The PDK used here is IHP SG13G2 with a modified .lib file: the timing, capacitance and power values were changed, while the .lef, .gds and wire RC files are unchanged. All results below are for the modified .lib, and differ from what the original PDK gives.

==> src/rtl/sa_drain_ctrl_if.sv <==
// Handshake and data bundle between the systolic-array drain controller and its environment.
// master = drain controller side, slave = array / result-buffer side.
interface sa_drain_ctrl_if #(
    parameter int Y      = 3,
    parameter int DATA_W = 16,
    parameter int ADDR_W = 4
);
    logic                  cal_done;
    logic [Y*DATA_W-1:0]   south_data;
    logic                  out_ready;
    logic                  err_clr;
    logic                  shift_en;
    logic                  out_wr_en;
    logic [ADDR_W-1:0]     out_addr;
    logic [Y*DATA_W-1:0]   out_data;
    logic                  drain_done;
    logic                  busy;
    logic                  overrun;

    modport master (
        input  cal_done, south_data, out_ready, err_clr,
        output shift_en, out_wr_en, out_addr, out_data, drain_done, busy, overrun
    );

    modport slave (
        output cal_done, south_data, out_ready, err_clr,
        input  shift_en, out_wr_en, out_addr, out_data, drain_done, busy, overrun
    );
endinterface

==> src/rtl/sa_drain_ctrl.sv <==
// Drains X rows of PE results southward out of the systolic array into the result buffer.
// Latency: first row write 2 cycles after cal_done; one row per out_ready cycle.
// Backpressure: out_ready low stalls both the array shift and the write; nothing is dropped.
module sa_drain_ctrl #(
    parameter int X      = 3,
    parameter int Y      = 3,
    parameter int DATA_W = 16,
    parameter int ADDR_W = 4
) (
    input  logic            clk,
    input  logic            sys_rst_n,
    sa_drain_ctrl_if.master io
);
    localparam int               CNT_W    = $clog2(X + 1);
    localparam logic [CNT_W-1:0] LAST_ROW = CNT_W'(X - 1);

    typedef enum logic [0:0] {
        IDLE  = 1'b0,
        DRAIN = 1'b1
    } state_t;

    state_t                state;
    state_t                state_nxt;
    logic [CNT_W-1:0]      row_cnt;
    logic                  last_row;
    logic                  take_row;
    logic                  shift_en_c;
    logic                  ovr_set;

    logic                  out_wr_en_q;
    logic [ADDR_W-1:0]     out_addr_q;
    logic [Y*DATA_W-1:0]   out_data_q;
    logic                  drain_done_q;
    logic                  busy_q;
    logic                  overrun_q;

    assign last_row = (row_cnt == LAST_ROW);
    assign take_row = (state == DRAIN) && io.out_ready;
    // busy is high for the whole drain, including its final cycle, so a
    // cal_done on the returning edge is also flagged.
    assign ovr_set  = io.cal_done && busy_q;

    always_comb begin
        state_nxt  = state;
        shift_en_c = 1'b0;
        case (state)
            IDLE: begin
                if (io.cal_done) begin
                    state_nxt = DRAIN;
                end
            end
            DRAIN: begin
                shift_en_c = io.out_ready;
                if (io.out_ready && last_row) begin
                    state_nxt = IDLE;
                end
            end
            default: state_nxt = IDLE;
        endcase
    end

    always_ff @(posedge clk or negedge sys_rst_n) begin
        if (!sys_rst_n) begin
            state <= IDLE;
        end else begin
            state <= state_nxt;
        end
    end

    always_ff @(posedge clk or negedge sys_rst_n) begin
        if (!sys_rst_n) begin
            row_cnt <= '0;
        end else if ((state == IDLE) && io.cal_done) begin
            row_cnt <= '0;
        end else if (take_row) begin
            // wrap at the last row so the counter never leaves 0..X-1
            row_cnt <= last_row ? '0 : row_cnt + 1'b1;
        end
    end

    always_ff @(posedge clk or negedge sys_rst_n) begin
        if (!sys_rst_n) begin
            out_wr_en_q  <= 1'b0;
            out_addr_q   <= '0;
            out_data_q   <= '0;
            drain_done_q <= 1'b0;
        end else begin
            out_wr_en_q  <= take_row;
            drain_done_q <= take_row && last_row;
            if (take_row) begin
                // bottom PE row leaves the array first, so addresses count down
                out_addr_q <= ADDR_W'(LAST_ROW - row_cnt);
                out_data_q <= io.south_data;
            end
        end
    end

    always_ff @(posedge clk or negedge sys_rst_n) begin
        if (!sys_rst_n) begin
            busy_q <= 1'b0;
        end else begin
            busy_q <= (state_nxt == DRAIN);
        end
    end

    always_ff @(posedge clk or negedge sys_rst_n) begin
        if (!sys_rst_n) begin
            overrun_q <= 1'b0;
        end else if (ovr_set) begin
            overrun_q <= 1'b1;
        end else if (io.err_clr) begin
            overrun_q <= 1'b0;
        end
    end

    assign io.shift_en   = shift_en_c;
    assign io.out_wr_en  = out_wr_en_q;
    assign io.out_addr   = out_addr_q;
    assign io.out_data   = out_data_q;
    assign io.drain_done = drain_done_q;
    assign io.busy       = busy_q;
    assign io.overrun    = overrun_q;
endmodule

==> src/flat_wrapper.sv <==
// flat-port wrapper written by rule: the top's interface ports become plain ports
module sa_drain_ctrl_flat 
#(
    parameter int X      = 3,
    parameter int Y      = 3,
    parameter int DATA_W = 16,
    parameter int ADDR_W = 4
)
  (clk, sys_rst_n, io_cal_done, io_south_data, io_out_ready, io_err_clr, io_shift_en, io_out_wr_en, io_out_addr, io_out_data, io_drain_done, io_busy, io_overrun);
  sa_drain_ctrl_if #(.Y(Y), .DATA_W(DATA_W), .ADDR_W(ADDR_W)) io_i ();
  input  logic clk;
  input  logic sys_rst_n;
  input wire logic [$bits(io_i.cal_done)-1:0] io_cal_done;
  input wire logic [$bits(io_i.south_data)-1:0] io_south_data;
  input wire logic [$bits(io_i.out_ready)-1:0] io_out_ready;
  input wire logic [$bits(io_i.err_clr)-1:0] io_err_clr;
  output wire logic [$bits(io_i.shift_en)-1:0] io_shift_en;
  output wire logic [$bits(io_i.out_wr_en)-1:0] io_out_wr_en;
  output wire logic [$bits(io_i.out_addr)-1:0] io_out_addr;
  output wire logic [$bits(io_i.out_data)-1:0] io_out_data;
  output wire logic [$bits(io_i.drain_done)-1:0] io_drain_done;
  output wire logic [$bits(io_i.busy)-1:0] io_busy;
  output wire logic [$bits(io_i.overrun)-1:0] io_overrun;
  assign io_i.cal_done = io_cal_done;
  assign io_i.south_data = io_south_data;
  assign io_i.out_ready = io_out_ready;
  assign io_i.err_clr = io_err_clr;
  assign io_shift_en = io_i.shift_en;
  assign io_out_wr_en = io_i.out_wr_en;
  assign io_out_addr = io_i.out_addr;
  assign io_out_data = io_i.out_data;
  assign io_drain_done = io_i.drain_done;
  assign io_busy = io_i.busy;
  assign io_overrun = io_i.overrun;
  sa_drain_ctrl #(.X(X), .Y(Y), .DATA_W(DATA_W), .ADDR_W(ADDR_W)) u_core (.clk(clk), .sys_rst_n(sys_rst_n), .io(io_i));
endmodule
==> config.mk <==
export PLATFORM = ihp-sg13g2
export DESIGN_NAME = sa_drain_ctrl_flat
export DESIGN_NICKNAME = d
export VERILOG_FILES = /design/src/rtl/sa_drain_ctrl_if.sv /design/src/rtl/sa_drain_ctrl.sv /design/src/flat_wrapper.sv
export SDC_FILE = /design/constraint.sdc
export NUM_CORES = 1
export LEC_CHECK = 0
export ABC_AREA = 1
export BUFFER_PORTS_ARGS = -buffer_cell sg13g2_buf_2
export CAP_MARGIN = 5
export CORE_MARGIN = 20
export CORE_UTILIZATION = 49
export DETAILED_ROUTE_END_ITERATION = 8
export LIB_FILES = /design/modified/sg13g2_stdcell_typ_1p20V_25C.lib
export PLACE_DENSITY = 0.82
export RECOVER_POWER = 100
export SETUP_SLACK_MARGIN = 0.05
export SYNTH_ARGS = -nofsm -noshare
export SYNTH_HDL_FRONTEND = slang
export SYNTH_SLANG_ARGS = --single-unit
==> constraint.sdc <==
create_clock -name clk -period 0.84 [get_ports clk]
set_input_delay 0.126 -clock clk [delete_from_list [all_inputs] [get_ports clk]]
set_output_delay 0.126 -clock clk [all_outputs]
set_load 0.03 [all_outputs]
==> ihp-sg13g2_excerpts/config.mk <==
# From ihp-sg13g2/config.mk (excerpt)
# The design's config.mk overrides what is set with ?=.
export DONT_USE_CELLS += \
sg13g2_lgcp_1 \
sg13g2_sighold \
sg13g2_slgcp_1 \
sg13g2_dfrbp_2
export IO_PLACER_V ?= Metal2
export IO_PLACER_H ?= Metal3
export CORE_MARGIN ?= 17.5
export PLACE_DENSITY ?= 0.65
export MIN_ROUTING_LAYER    ?= Metal2
export MAX_ROUTING_LAYER    ?= Metal5
==> ihp-sg13g2_excerpts/tech.lef <==
# From ihp-sg13g2/lef/sg13g2_tech.lef (excerpt)
LAYER Metal2
  TYPE ROUTING ;
  DIRECTION VERTICAL ;
  PITCH 0.48 ;
  WIDTH 0.20 ;
END Metal2
LAYER Metal3
  TYPE ROUTING ;
  DIRECTION HORIZONTAL ;
  PITCH 0.42 ;
  WIDTH 0.20 ;
END Metal3
LAYER Metal4
  TYPE ROUTING ;
  DIRECTION VERTICAL ;
  PITCH 0.48 ;
  WIDTH 0.20 ;
END Metal4
LAYER Metal5
  TYPE ROUTING ;
  DIRECTION HORIZONTAL ;
  PITCH 0.42 ;
  WIDTH 0.20 ;
END Metal5
# From ihp-sg13g2/lef/sg13g2_stdcell.lef (excerpt)
SITE CoreSite
  CLASS CORE ;
  SIZE 0.48 BY 3.78 ;
END CoreSite
==> ihp-sg13g2_excerpts/setRC.tcl <==
# From ihp-sg13g2/setRC.tcl (excerpt)
# Resistance in kohm and capacitance in pF, per um of wire. Final timing uses extracted values instead.
set_layer_rc -layer Metal2 -resistance 2.53519E-03 -capacitance 1.69121E-04
set_layer_rc -layer Metal3 -resistance 1.54329E-03 -capacitance 1.82832E-04
set_layer_rc -layer Metal4 -resistance 6.31424E-04 -capacitance 1.66454E-04
set_layer_rc -layer Metal5 -resistance 6.84051E-04 -capacitance 8.57431E-05
set_wire_rc -signal -resistance 2.07259E-03 -capacitance 1.73072E-04
set_wire_rc -clock -resistance 2.48603E-03 -capacitance 1.44812E-04
==> ihp-sg13g2_excerpts/modified/cells.lib <==
/* Modified .lib (not the original IHP SG13G2 values) */
/* Excerpt of the modified library that the flow read. It holds, for a selection of cell families,
   the type with the most total area after synthesis (run 1). It also covers part of the worst setup
   path after layout (run 1). Delay tables are given for some arcs of that path, cut to the rows and
   columns near its slews and loads. Further tables are examples, with their first few index points
   only. Other cells, attributes and tables are omitted. */
/* /design/modified/sg13g2_stdcell_typ_1p20V_25C.lib (modified) */
library (sg13g2_stdcell_typ_1p20V_25C) {
  delay_model : table_lookup;
  capacitive_load_unit (1,pf);
  leakage_power_unit : "1pW";
  time_unit : "1ns";
  voltage_unit : "1V";
  input_threshold_pct_fall : 50;
  input_threshold_pct_rise : 50;
  nom_voltage : 1.2;
  output_threshold_pct_fall : 50;
  output_threshold_pct_rise : 50;
  slew_lower_threshold_pct_fall : 20;
  slew_lower_threshold_pct_rise : 20;
  slew_upper_threshold_pct_fall : 80;
  slew_upper_threshold_pct_rise : 80;
  power_lut_template (POWER_7x7ds1) {
    variable_1 : input_transition_time;
    variable_2 : total_output_net_capacitance;
  }
  lu_table_template (TIMING_DELAY_7x7ds1) {
    variable_1 : input_net_transition;
    variable_2 : total_output_net_capacitance;
  }
  power_lut_template (passive_POWER_7x1ds1) {
    variable_1 : input_transition_time;
  }
  cell (sg13g2_a21oi_1) {
    area : 9.072;
    cell_leakage_power : 140.807;
    pin (Y) {
      direction : "output";
      function : "!((A1*A2)+B1)";
      max_capacitance : 0.3;
      timing () {
        related_pin : "A1";
        timing_sense : negative_unate;
        timing_type : combinational;
        cell_rise (TIMING_DELAY_7x7ds1) {
          index_1 ("0.0186, 0.0966");
          index_2 ("0.001, 0.0234");
          values ( \
            "0.0356518, 0.135814", \
            "0.0552123, 0.160483" \
          );
        }
      }
      internal_power () {
        related_pin : "B1";
        rise_power (POWER_7x7ds1) {
          index_1 ("0.0186, 0.0966");
          index_2 ("0.001, 0.0234");
          values ( \
            "0.00264574, 0.00317362", \
            "0.00257561, 0.00288001" \
          );
        }
      }
    }
    pin (A1) {
      direction : "input";
      capacitance : 0.00316462;
    }
    pin (A2) {
      direction : "input";
      capacitance : 0.00320196;
    }
    pin (B1) {
      direction : "input";
      capacitance : 0.0030222;
    }
  }
  cell (sg13g2_and2_1) {
    area : 9.072;
    cell_leakage_power : 96.327;
    pin (X) {
      direction : "output";
      function : "(A*B)";
      max_capacitance : 0.3;
    }
    pin (A) {
      direction : "input";
      capacitance : 0.00261884;
    }
    pin (B) {
      direction : "input";
      capacitance : 0.0026122;
    }
  }
  cell (sg13g2_and2_2) {
    area : 10.8864;
    pin (X) {
      direction : "output";
      function : "(A*B)";
      max_capacitance : 0.6;
      timing () {
        related_pin : "A";
        timing_sense : positive_unate;
        timing_type : combinational;
        cell_fall (TIMING_DELAY_7x7ds1) {
          index_1 ("0.0186, 0.0966");
          index_2 ("0.001, 0.0468");
          values ( \
            "0.0418321, 0.0802776", \
            "0.0647232, 0.103802" \
          );
        }
      }
    }
    pin (A) {
      direction : "input";
      capacitance : 0.0026148;
    }
    pin (B) {
      direction : "input";
      capacitance : 0.00262982;
    }
  }
  cell (sg13g2_buf_16) {
    area : 45.36;
    pin (X) {
      direction : "output";
      function : "A";
      max_capacitance : 4.8;
      timing () {
        related_pin : "A";
        timing_sense : positive_unate;
        timing_type : combinational;
        cell_fall (TIMING_DELAY_7x7ds1) {
          index_1 ("0.0186, 0.0966");
          index_2 ("0.001, 0.3744, 0.624");
          values ( \
            "0.0618604, 0.126969, 0.162006", \
            "0.0981539, 0.16453, 0.199481" \
          );
        }
      }
    }
    pin (A) {
      direction : "input";
      capacitance : 0.0155154;
    }
  }
  cell (sg13g2_buf_8) {
    area : 23.5872;
    cell_leakage_power : 512.591;
    pin (X) {
      direction : "output";
      function : "A";
      max_capacitance : 2.4;
      timing () {
        related_pin : "A";
        timing_sense : positive_unate;
        timing_type : combinational;
        cell_fall (TIMING_DELAY_7x7ds1) {
          index_1 ("0.0186, 0.0966, 0.174");
          index_2 ("0.001, 0.1872");
          values ( \
            "0.06178, 0.126012", \
            "0.098194, 0.163612", \
            "0.122438, 0.189977" \
          );
        }
      }
    }
    pin (A) {
      direction : "input";
      capacitance : 0.00779486;
    }
  }
  cell (sg13g2_dfrbpq_1) {
    area : 48.9888;
    cell_leakage_power : 653.46;
    pin (Q) {
      direction : "output";
      function : "IQ";
      max_capacitance : 0.3;
    }
    pin (CLK) {
      direction : "input";
      capacitance : 0.0026312;
      internal_power () {
        rise_power (passive_POWER_7x1ds1) {
          index_1 ("0.0186, 0.0966, 0.174");
          values ( \
            "0.0108259, 0.0104473, 0.0104732" \
          );
        }
      }
    }
    pin (D) {
      direction : "input";
      capacitance : 0.00134864;
    }
    pin (RESET_B) {
      direction : "input";
      capacitance : 0.00483233;
    }
    ff (IQ,IQN) {
      clear : "RESET_B'";
      clocked_on : "CLK";
      next_state : "D";
    }
  }
  cell (sg13g2_dfrbpq_2) {
    area : 50.8032;
    pin (Q) {
      direction : "output";
      function : "IQ";
      max_capacitance : 0.6;
      timing () {
        related_pin : "CLK";
        timing_sense : non_unate;
        timing_type : rising_edge;
        cell_fall (TIMING_DELAY_7x7ds1) {
          index_1 ("0.0186, 0.0966, 0.174");
          index_2 ("0.001, 0.0468, 0.078");
          values ( \
            "0.153452, 0.210835, 0.24309", \
            "0.188023, 0.24534, 0.277629", \
            "0.211313, 0.268625, 0.300918" \
          );
        }
      }
    }
    pin (CLK) {
      direction : "input";
      capacitance : 0.00264011;
    }
    pin (D) {
      direction : "input";
      capacitance : 0.00135212;
    }
    pin (RESET_B) {
      direction : "input";
      capacitance : 0.00487418;
    }
    ff (IQ,IQN) {
      clear : "RESET_B'";
      clocked_on : "CLK";
      next_state : "D";
    }
  }
  cell (sg13g2_inv_1) {
    area : 5.4432;
    cell_leakage_power : 76.2339;
    pin (Y) {
      direction : "output";
      function : "!(A)";
      max_capacitance : 0.3;
      timing () {
        related_pin : "A";
        timing_sense : negative_unate;
        timing_type : combinational;
        cell_rise (TIMING_DELAY_7x7ds1) {
          index_1 ("0.0186, 0.0966, 0.174");
          index_2 ("0.001, 0.0234, 0.039");
          values ( \
            "0.0217986, 0.0899907, 0.135825", \
            "0.0422234, 0.135022, 0.182683", \
            "0.0524269, 0.170692, 0.223911" \
          );
        }
      }
    }
    pin (A) {
      direction : "input";
      capacitance : 0.00278143;
    }
  }
  cell (sg13g2_nor2_1) {
    area : 7.2576;
    cell_leakage_power : 100.337;
    pin (Y) {
      direction : "output";
      function : "!(A+B)";
      max_capacitance : 0.3;
      timing () {
        related_pin : "A";
        timing_sense : negative_unate;
        timing_type : combinational;
        cell_rise (TIMING_DELAY_7x7ds1) {
          index_1 ("0.0186, 0.0966");
          index_2 ("0.001, 0.0234");
          values ( \
            "0.0247493, 0.102021", \
            "0.0387103, 0.120384" \
          );
        }
      }
      internal_power () {
        related_pin : "B";
        rise_power (POWER_7x7ds1) {
          index_1 ("0.0186, 0.0966, 0.174");
          index_2 ("0.001, 0.0234");
          values ( \
            "0.00203968, 0.00242118", \
            "0.00196351, 0.00218989", \
            "0.00210421, 0.0021697" \
          );
        }
      }
    }
    pin (A) {
      direction : "input";
      capacitance : 0.00361841;
    }
    pin (B) {
      direction : "input";
      capacitance : 0.00347368;
    }
  }
}
(results with the modified .lib)
# [Cells and area after synthesis (run 1), for the excerpt's cell types]
[synth_cells_by_type] lib_cell="dfrbpq_1" n=57 area_um2=2792.4
[synth_cells_by_type] lib_cell="a21oi_1" n=49 area_um2=444.5
[synth_cells_by_type] lib_cell="nor2_1" n=56 area_um2=406.4
[synth_cells_by_type] lib_cell="inv_1" n=56 area_um2=304.8
[synth_cells_by_type] lib_cell="buf_8" n=7 area_um2=165.1
[synth_cells_by_type] lib_cell="buf_16" n=2 area_um2=90.7
[synth_cells_by_type] lib_cell="and2_1" n=3 area_um2=27.2
[synth_cells_by_type] lib_cell="types not in the excerpt (7)" n=15 area_um2=148.7
[synth_cells_by_type] lib_cell="all cells" n=245 area_um2=4379.9

# [Slew, load and delay along the final worst setup path (run 1)]
# Loads are pin plus wire capacitance. Wire resistance can move a delay away from a plain table lookup.
[layout_path_start] path_type="register -> output" launch_clock_arrival_ns=0.3052
[layout_arcs] lib_cell="dfrbpq_2" pins="CLK to Q" edge_in_out="rise to fall" wire_delay_in_ns=0.0000 input_slew_ns=0.0278 fanout=2 output_load_pF=0.0058 cell_delay_ns=0.1636
[layout_arcs] lib_cell="and2_2" pins="A to X" edge_in_out="fall to fall" wire_delay_in_ns=0.0000 input_slew_ns=0.0218 fanout=2 output_load_pF=0.0109 cell_delay_ns=0.0510
[layout_arcs] lib_cell="buf_8" pins="A to X" edge_in_out="fall to fall" wire_delay_in_ns=0.0001 input_slew_ns=0.0189 fanout=2 output_load_pF=0.0270 cell_delay_ns=0.0707
[layout_arcs] lib_cell="buf_16" pins="A to X" edge_in_out="fall to fall" wire_delay_in_ns=0.0009 input_slew_ns=0.0246 fanout=2 output_load_pF=0.0220 cell_delay_ns=0.0683
[layout_arcs] lib_cell="buf_16" pins="A to X" edge_in_out="fall to fall" wire_delay_in_ns=0.0004 input_slew_ns=0.0199 fanout=1 output_load_pF=0.0358 cell_delay_ns=0.0683
[layout_capture] arrival_time_ns=0.7293 t_required_ns=0.7140 path_slack_ns=-0.0153

(results with the modified .lib)
==> flow_metrics.py, run 1 <==
metrics = {
    "layout": {
        "layout.nets": 500,
        "layout-drive-gt1-share": 0.217,
        "antenna_cells": 0,
        "stdcell_area_sq_mm": 0.00674,
        "fill_cells": 342,
        "areaGrowthSynthToFinish_pct": 53.8,
        "fin_util": 0.789,
    },
    "status": {
        "outcome": "finished, violations left",
        "violations": "max-fanout violations, negative setup slack",
    },
    "synthesis": {
        "yosysTopAreaCell": "dfrbpq_1",
        "avgSynthCellArea_sq_um": 17.9,
        "syn_nets": 298,
        "yosysTopAreaCellShare": 0.638,
        "ys_warn_count": 1,
        "synth_most_common_cell": "dfrbpq_1",
        "ys_seq_elements": 57,
        "synth_area_leaders": "dfrbpq_1, a21oi_1, nor2_1, inv_1, buf_8",
        "syn_inst": 245,
        "synthFlopType": "dfrbpq_1",
        "yosysUniqueCellTypes": 14,
        "syn-cell-area_sq_mm": 0.00438,
        "synth_top_cells_by_count": "dfrbpq_1, inv_1, nor2_1, a21oi_1, buf_8",
        "yosysSeqAreaShare": 0.638,
    },
    "floorplanning": {
        "start_util": 0.513,
        "die_h_microns": 135,
        "die_w_microns": 135,
        "die-area_sq_mm": 0.0181,
        "io_pins": 110,
        "nWellTaps": 0,
        "core_area_sq_mm": 0.00853,
        "num_rows": 24,
    },
    "power": {
        "vdd_drop_max_mv": 14.6,
        "switching_share": 0.289,
        "internal_power_uw": 7540,
        "comb_power_share": 0.301,
        "seqPwrFrac": 0.489,
        "p_clk_frac": 0.211,
        "power_density_mw_per_mm2": 1580,
        "p_sw_uw": 3070,
        "leakagePower_uw": 0.195,
    },
    "grt": {
        "gr-total-overflow": 0,
        "grt_max_degree": 17,
        "grt_pass1_vias": 2292,
        "grt_antenna_before_repair": 0,
        "track_usage": 0.0843,
        "grt_pass1_wl_microns": 16100,
    },
    "timing": {
        "fin_tns_setup_ps": -34.0,
        "drv_slew": 0,
        "finalCritPeriodShare": 1.02,
        "rsz0062_at_grt": "true",
        "finClkSkew_ps": 1.63,
        "tightest_slew_ps": 216,
        "period_needed_ps": 855,
        "hold_viol": 0,
        "drv_fanout": 1,
        "relSlewSlack": 0.914,
        "fmax_mhz": 1170,
        "layout_setup_ws_ps": -15.3,
        "setup_violations": 4,
    },
    "setup_path": {
        "arrival_ps": 730,
        "rrSetupSlack_ps": -10,
        "worst_setup_path_start_kind": "register",
        "r2r_start": "u_core.state",
        "reg2regPathDepth": 7,
        "endpoint_kind": "output port",
        "crit_type": "register to output port",
        "cp_max_fo": 2,
        "required_ps": 710,
        "r2r-end": "u_core.io.out_data[27]",
    },
    "clock_tree": {
        "cts_buffers": 17,
        "cts_tree": "built",
        "worstSkewPairLatency_ps": 310,
        "clk_pin_slew_ps": 30,
        "clock_path_buffers": 2,
        "cts-root-buf": "buf_4",
        "cts_max_level": 4,
        "cts_sinks": 57,
    },
    "min_path": {
        "hp-start": "io_err_clr",
        "hold_end": "u_core.io.overrun",
        "hold_class": "input port to register",
        "whs_path_depth": 4,
    },
    "drt": {
        "wirelength_microns": 11300,
        "vias": 2319,
        "via_per_inst": 5.13,
        "dr.pass1.iters": 4,
        "antenna_left": 0,
        "routedWlPerCell_microns": 25.0,
        "drc": 0,
        "drt-initial-drc-count": 83,
    },
    "job": {
        "drv_cap": 0,
    },
    "place": {
        "place_area_sq_mm": 0.00545,
        "gp_congestion": 0.533,
        "port-buffer-count": 109,
        "hpwl_microns": 7280,
    },
}
how the worst max path moves through the flow:
stage | startpoint | endpoint | slack, ps | cells after the start
2_1_floorplan | u_core.state | u_core.io.out_data[10] | 130 | 5
3_3_place_gp | u_core.state | u_core.io.out_data[13] | 130 | 6
3_5_place_dp | u_core.state | u_core.io.out_data[26] | 80 | 6
4_1_cts | u_core.state | io_shift_en | -30 | 4
5_1_grt | u_core.state | io_shift_en | -70 | 4
6_report | u_core.state | io_shift_en | -20 | 4
what timing repair did:
| action | 4_1_cts | 5_1_grt |
|---|---|---|
| endpoints found under the hold margin | 50 | 0 |
| pin swaps | 0 | 0 |
| resized for setup | 11 | 11 |
| hold buffers | 50 | 0 |
| setup endpoints to repair | 1 | 29 |
| setup buffers | 4 | 0 |
placed cells by master (no fill, tap or decap):
| cell | count |
|---|---|
| and2_2 | 1 |
| buf_2 | 64 |
| buf_4 | 3 |
| buf_16 | 2 |
| a21oi_1 | 49 |
| nor2_2 | 1 |
| nor2_1 | 56 |
| inv_1 | 63 |
| a21oi_2 | 2 |
| nor2b_1 | 5 |
| dlygate4sd3_1 | 50 |
| dfrbpq_1 | 56 |
| dfrbpq_2 | 1 |
| buf_8 | 24 |
| nor3_1 | 2 |
| and2_1 | 2 |
| a22oi_1 | 1 |
| buf_1 | 70 |
cell families (layout without fill, tap and decap cells):
logic type,count (synthesis),after routing,synth area share
compound gates,52,52,0.111
buf+inv,69,276,0.136
flops,57,57,0.638
simple gates,67,67,0.116
per-stage QoR:
stage	setup slack [ps]	power (uW)	cells	hold slack, ps
2_1_floorplan	131	7050	245	213
3_3_place_gp	125	8060	372	237
3_5_place_dp	76.2	8160	374	238
4_1_cts	-34.5	10700	452	4.74
5_1_grt	-68.8	11100	452	16.0
6_report	-15.3	10600	452	48.1
power by group through the flow:
stage,Combinational (uW),Sequential (uW),Clock (uW)
3_3_place_gp,2900,5160,0
3_5_place_dp,2980,5180,0
2_1_floorplan,1040,6010,0
6_report,3190,5190,2240
4_1_cts,3290,5160,2260
5_1_grt,3450,5240,2400
final cells by class:
cell class | count | area, sq um | share of cell area
Sequential cell | 57 | 2790 | 0.415
Timing Repair Buffer | 196 | 2210 | 0.329
Clock inverter | 7 | 38.1 | 0.00566
Inverter | 56 | 305 | 0.0452
Multi-Input combinational cell | 119 | 994 | 0.148
Clock buffer | 17 | 392 | 0.0582
state kept, by name, summed over array words and instances, names as in the netlist:
register,count
u_core.row_cnt,2
u_core.io.out_wr_en,1
u_core.state,1
u_core.io.drain_done,1
u_core.io.out_data,48
u_core.io.out_addr,3
u_core.io.overrun,1
routing by layer:
layer / vias to the layer above / track usage / routed length [microns]
Metal1: 1198 / - / -
Metal2: 1051 / 0.231 / 6280
Metal3: 70 / 0.118 / 4490
Metal4: 0 / 0.00344 / 522
Metal5: - / 0 / 0
worst max-delay path: stages (launching register included):
cell,delay (ps)
dfrbpq_2,160
and2_2,50
buf_8,70
buf_16,70
buf_16,70
(Power assumes the default switching activity.)
==> inputs of run 2 (changes only) <==
- CORE_MARGIN: 20 -> unset
- RECOVER_POWER: 100 -> unset
(results with the modified .lib)
==> flow_metrics.py, run 2 (same netlist as run 1, synthesis figures left out) <==
metrics = {
    "status": {
        "outcome": "finished, violations left",
        "violations": "max-fanout violations",
    },
    "clock_tree": {
        "cts_max_level": 4,
        "cts_buffers": 17,
        "cts_sinks": 57,
        "clk_pin_slew_ps": 30,
        "clock_path_buffers": 2,
        "worstSkewPairLatency_ps": 310,
        "cts-root-buf": "buf_4",
        "cts_tree": "built",
    },
    "drt": {
        "vias": 2298,
        "dr.pass1.iters": 4,
        "wl_metal2_microns": 6710,
        "drt-initial-drc-count": 175,
        "routedWlPerCell_microns": 25.0,
        "dr_wl_metal4_microns": 429,
        "via_per_inst": 5.14,
        "antenna_left": 0,
        "top_layer_used": "Metal4",
        "wl_metal3_microns": 4030,
        "wirelength_microns": 11200,
        "drc": 0,
    },
    "grt": {
        "gr-total-overflow": 0,
        "track_usage": 0.0894,
        "grt_max_degree": 17,
        "grt_pass1_vias": 2251,
        "grt_antenna_before_repair": 0,
        "grt_pass1_wl_microns": 15700,
    },
    "setup_path": {
        "worst_setup_path_start_kind": "register",
        "arrival_ps": 680,
        "endpoint_kind": "output port",
        "crit_chain": "and2_2 > buf_16 > buf_16",
        "rrSetupSlack_ps": 80,
        "reg2regPathDepth": 6,
        "crit_type": "register to output port",
        "path_common_cell": "buf_16",
        "crit_buf_inv": 2,
        "r2r-end": "u_core.io.out_data[22]",
        "r2r_start": "u_core.state",
        "max_stage_delay_ps": 170,
        "crit_family": "flip-flops",
        "slowest_stage": "dfrbpq_2",
        "cp_max_fo": 2,
        "required_ps": 710,
    },
    "floorplanning": {
        "nWellTaps": 0,
        "core_area_sq_mm": 0.00853,
        "die_h_microns": 130,
        "die_w_microns": 130,
        "num_rows": 24,
        "io_pins": 110,
        "start_util": 0.513,
        "die-area_sq_mm": 0.0168,
    },
    "timing": {
        "tightest_slew_ps": 224,
        "fmax_mhz": 1240,
        "hold_viol": 0,
        "finalCritPeriodShare": 0.963,
        "drv_slew": 0,
        "period_needed_ps": 809,
        "finClkSkew_ps": 3.92,
        "relSlewSlack": 0.911,
        "layout_setup_ws_ps": 30.9,
        "rsz0062_at_grt": "true",
        "drv_fanout": 1,
        "setup_violations": 0,
    },
    "layout": {
        "stdcell_area_sq_mm": 0.00684,
        "stdcell_count": 447,
        "fill_cells": 321,
        "layout_commonest_cell": "buf_2",
        "antenna_cells": 0,
        "largest_register_ffs": 48,
        "layout.nets": 495,
        "layout-drive-gt1-share": 0.347,
        "layout_common_cells": "buf_2, inv_1, nor2_1",
        "areaGrowthSynthToFinish_pct": 56.2,
    },
    "job": {
        "drv_cap": 0,
    },
    "place": {
        "place_inst": 371,
        "port-buffer-count": 109,
        "dp_slack_ps": 92.7,
        "place_area_sq_mm": 0.00541,
        "gp_congestion": 0.531,
        "hpwl_microns": 7110,
    },
    "min_path": {
        "whs_path_depth": 4,
        "hold_end": "u_core.row_cnt[1]",
        "hp-start": "io_out_ready",
        "hold_class": "input port to register",
    },
    "power": {
        "leakagePower_uw": 0.191,
        "vdd_drop_max_mv": 13.8,
        "power_density_mw_per_mm2": 1580,
    },
}
-- run 2: cell types whose count changed in the layout (fill, tap and decap cells not counted), sizes merged --
cell,before,now
dlygate4sd3,50,49
buf,163,159
-- run 2: what timing repair did --
action	4_1_cts	5_1_grt
endpoints found under the setup margin	1	37
hold buffers	49	0
setup buffers	3	0
endpoints found under the hold margin	49	0
gates resized for setup	6	21
cloned	0	0
pin swaps	1	1
-- run 2: worst reg2reg max path: cells and delay by family, from the launching register on --
family,cells,stage delay [ps]
compound gates,1,40
buf+inv,3,340
flops,1,170
simple gates,2,90
-- run 2: layer usage --
layer | vias to the layer above | global-route usage
Metal2 | 1022 | 0.254
Metal4 | 0 | 0.00200
Metal3 | 89 | 0.118
Metal5 | - | 0
Metal1 | 1187 | -
-- run 2: final cells by class --
| cell class | count | area, sq um | share of cell area |
|---|---|---|---|
| timing repair buffer | 191 | 2320 | 0.339 |
| sequential | 57 | 2800 | 0.409 |
| multi-input combinational | 119 | 994 | 0.145 |
| clock buffer | 17 | 392 | 0.0573 |
| clock inverter | 7 | 38.1 | 0.00557 |
| inverter | 56 | 305 | 0.0446 |
-- run 2: worst max path at each step --
| stage | startpoint | endpoint | slack (ps) | cells past startpoint |
|---|---|---|---|---|
| 2_1_floorplan | u_core.state | u_core.io.out_data[10] | 130 | 5 |
| 6_report | u_core.state | io_shift_en | 30 | 3 |
| 5_1_grt | u_core.state | io_shift_en | -20 | 3 |
| 4_1_cts | u_core.state | io_shift_en | 10 | 3 |
| 3_5_place_dp | u_core.state | u_core.io.out_data[45] | 90 | 5 |
| 3_3_place_gp | u_core.state | u_core.io.out_data[45] | 130 | 5 |
-- run 2: power breakdown --
group	switching, uW	total (uW)	internal (uW)
Combinational	1900	3340	1430
Sequential	384	5200	4820
Clock	775	2250	1480
Total	3060	10800	7730
-- run 2: metrics by stage --
stage          hold slack (ps)  setup TNS (ps)  power, uW   util
2_1_floorplan              213               0       7050      -
3_3_place_gp               237               0       7980  0.634
3_5_place_dp               239               0       8080  0.634
4_1_cts                   1.99               0      10600  0.789
5_1_grt                   3.13           -20.4      11300  0.802
6_report                  23.6               0      10800  0.802
==> inputs of run 3 (changes only) <==
- ABC_AREA: 1 -> unset
- CORE_ASPECT_RATIO: unset -> 2
- CORE_UTILIZATION: 49 -> 47
- PLACE_DENSITY: 0.82 -> 0.8
(results with the modified .lib)
==> flow_metrics.py, run 3 <==
metrics = {
    "layout": {
        "register_area_sq_mm": 0.00280,
        "layout_common_cells": "buf_2, dfrbpq_1, dlygate4sd3_1",
        "layout-drive-gt1-share": 0.461,
        "stdcell_area_sq_mm": 0.00672,
        "largest_register_ffs": 48,
        "areaGrowthSynthToFinish_pct": 66.0,
        "antenna_cells": 0,
        "stdcell_count": 345,
        "multi_input_area_sq_mm": 0.00108,
        "layout_commonest_cell": "buf_2",
        "layout.nets": 385,
        "fill_cells": 283,
    },
    "setup_path": {
        "required_ps": 1040,
        "max_stage_delay_ps": 170,
        "arrival_ps": 1080,
        "slowest_stage": "dfrbpq_2",
        "crit_chain": "nand2_2 > inv_8 > buf_4 > buf_16 > buf_8 > mux2_1",
        "r2r-end": "u_core.io.out_data[27]",
        "endpoint_kind": "register",
        "r2r_start": "u_core.state",
        "reg2regPathDepth": 6,
        "crit_type": "register to register",
        "rrSetupSlack_ps": -40,
        "cp_max_fo": 8,
        "worst_setup_path_start_kind": "register",
    },
    "clock_tree": {
        "worstSkewPairLatency_ps": 310,
        "cts_sinks": 57,
        "cts_tree": "built",
        "clk_pin_slew_ps": 30,
        "clock_path_buffers": 2,
        "cts_max_level": 4,
        "cts-root-buf": "buf_4",
        "cts_buffers": 17,
    },
    "min_path": {
        "hold_class": "input port to register",
        "hold_end": "u_core.io.out_data[34]",
        "hp-start": "io_south_data[34]",
        "whs_path_depth": 2,
    },
    "synthesis": {
        "syn_nets": 188,
        "syn_inst": 135,
        "ys_seq_elements": 57,
        "synth_area_leaders": "dfrbpq_1, mux2_1, mux2_2, buf_8, buf_16",
        "ys_warn_count": 1,
        "synth_top_cells_by_count": "dfrbpq_1, mux2_1, mux2_2, o21ai_1",
        "yosysTopAreaCellShare": 0.690,
        "yosysSeqAreaShare": 0.690,
        "synth_most_common_cell": "dfrbpq_1",
        "yosysTopAreaCell": "dfrbpq_1",
        "avgSynthCellArea_sq_um": 30.0,
        "synthFlopType": "dfrbpq_1",
        "syn-cell-area_sq_mm": 0.00405,
        "yosysUniqueCellTypes": 16,
    },
    "timing": {
        "period_needed_ps": 881,
        "setup_violations": 17,
        "tightest_slew_ps": 237,
        "hold_viol": 0,
        "fmax_mhz": 1140,
        "relSlewSlack": 0.906,
        "rsz0062_at_grt": "true",
        "finalCritPeriodShare": 1.05,
        "layout_setup_ws_ps": -40.6,
        "drv_fanout": 1,
        "finClkSkew_ps": 3.12,
        "drv_slew": 0,
    },
    "power": {
        "leakagePower_uw": 0.199,
        "vdd_drop_max_mv": 10.2,
        "power_density_mw_per_mm2": 1560,
    },
    "floorplanning": {
        "num_rows": 34,
        "die-area_sq_mm": 0.0167,
        "core_area_sq_mm": 0.00839,
        "die_w_microns": 101,
        "die_h_microns": 166,
        "nWellTaps": 0,
        "io_pins": 110,
        "start_util": 0.483,
    },
    "drt": {
        "routedWlPerCell_microns": 30.4,
        "drt-initial-drc-count": 99,
        "drc": 0,
        "wirelength_microns": 10500,
        "dr_wl_metal4_microns": 359,
        "antenna_left": 0,
        "wl_metal2_microns": 6580,
        "wl_metal3_microns": 3560,
        "via_per_inst": 5.25,
        "vias": 1812,
        "dr.pass1.iters": 4,
    },
    "grt": {
        "track_usage": 0.0830,
        "gr-total-overflow": 0,
        "grt_max_degree": 17,
        "grt_pass1_wl_microns": 14000,
        "grt_antenna_before_repair": 0,
        "grt_pass1_vias": 1825,
    },
    "place": {
        "place_area_sq_mm": 0.00513,
        "port-buffer-count": 109,
        "dp_slack_ps": 25.5,
        "gp_congestion": 0.553,
        "place_inst": 258,
        "hpwl_microns": 7120,
    },
    "status": {
        "outcome": "finished, violations left",
        "violations": "max-fanout violations, negative setup slack",
    },
    "job": {
        "drv_cap": 0,
    },
}
## run 3: area by class of cell
| type | instances | area share |
|---|---|---|
| sequential | 57 | 0.416 |
| timing repair buffer | 184 | 0.345 |
| multi-input combinational | 67 | 0.160 |
| clock buffer | 25 | 0.0669 |
| inverter | 5 | 0.00594 |
| clock inverter | 7 | 0.00567 |
## run 3: kinds of logic after synthesis
kind of cell / count (synthesis) / synth area share
mux: 49 / 0.224
xor+xnor: 1 / 0.00358
compound gates: 6 / 0.0139
flops: 57 / 0.690
buf+inv: 11 / 0.0461
simple gates: 11 / 0.0228
## run 3: worst max-delay path by stage
stage	cells past startpoint	end	startpoint	slack [ps]
after floorplan	4	u_core.io.out_data[10]	u_core.state	5
after global placement	4	u_core.io.out_data[22]	u_core.state	40
after detailed placement	4	u_core.io.out_data[40]	u_core.state	30
after CTS	4	io_shift_en	u_core.state	-40
after global routing	4	io_shift_en	u_core.state	-80
final	6	u_core.io.out_data[27]	u_core.state	-40
## run 3: metrics by stage
stage / util / hold slack, ps / total power [uW] / setup TNS [ps]
after floorplan: - / 199 / 6650 / 0
after global placement: 0.612 / 256 / 7550 / 0
after detailed placement: 0.612 / 263 / 7610 / 0
after CTS: 0.740 / 0.0739 / 10300 / -350
after global routing: 0.801 / 0.829 / 10900 / -1160
final: 0.801 / 17.3 / 10500 / -525
## run 3: metal layers
layer,vias up,part of all wire,global-route usage
Metal3,50,0.34,0.102
Metal2,834,0.63,0.242
Metal1,928,-,-
Metal4,0,0.034,0
Metal5,-,0,0
## run 3: worst max-delay path, delay by kind of cell (launching register included)
kind | cells | cell delay [ps]
multiplexers | 1 | 160
buffers and inverters | 4 | 350
flip-flops | 1 | 170
AND/OR/NAND/NOR | 1 | 90
## run 3: what timing repair did
action                                  in CTS  in global routing
setup buffers                                4                  2
endpoints found under the hold margin       24                 25
pin swaps                                    1                  0
resized for setup                           18                 10
hold buffers                                24                 25
endpoints found under the setup margin      31                 55
## run 3: power breakdown
| group | internal [uW] | switching [uW] |
|---|---|---|
| registers | 4680 | 326 |
| clock network | 1590 | 809 |
| logic | 1550 | 1540 |
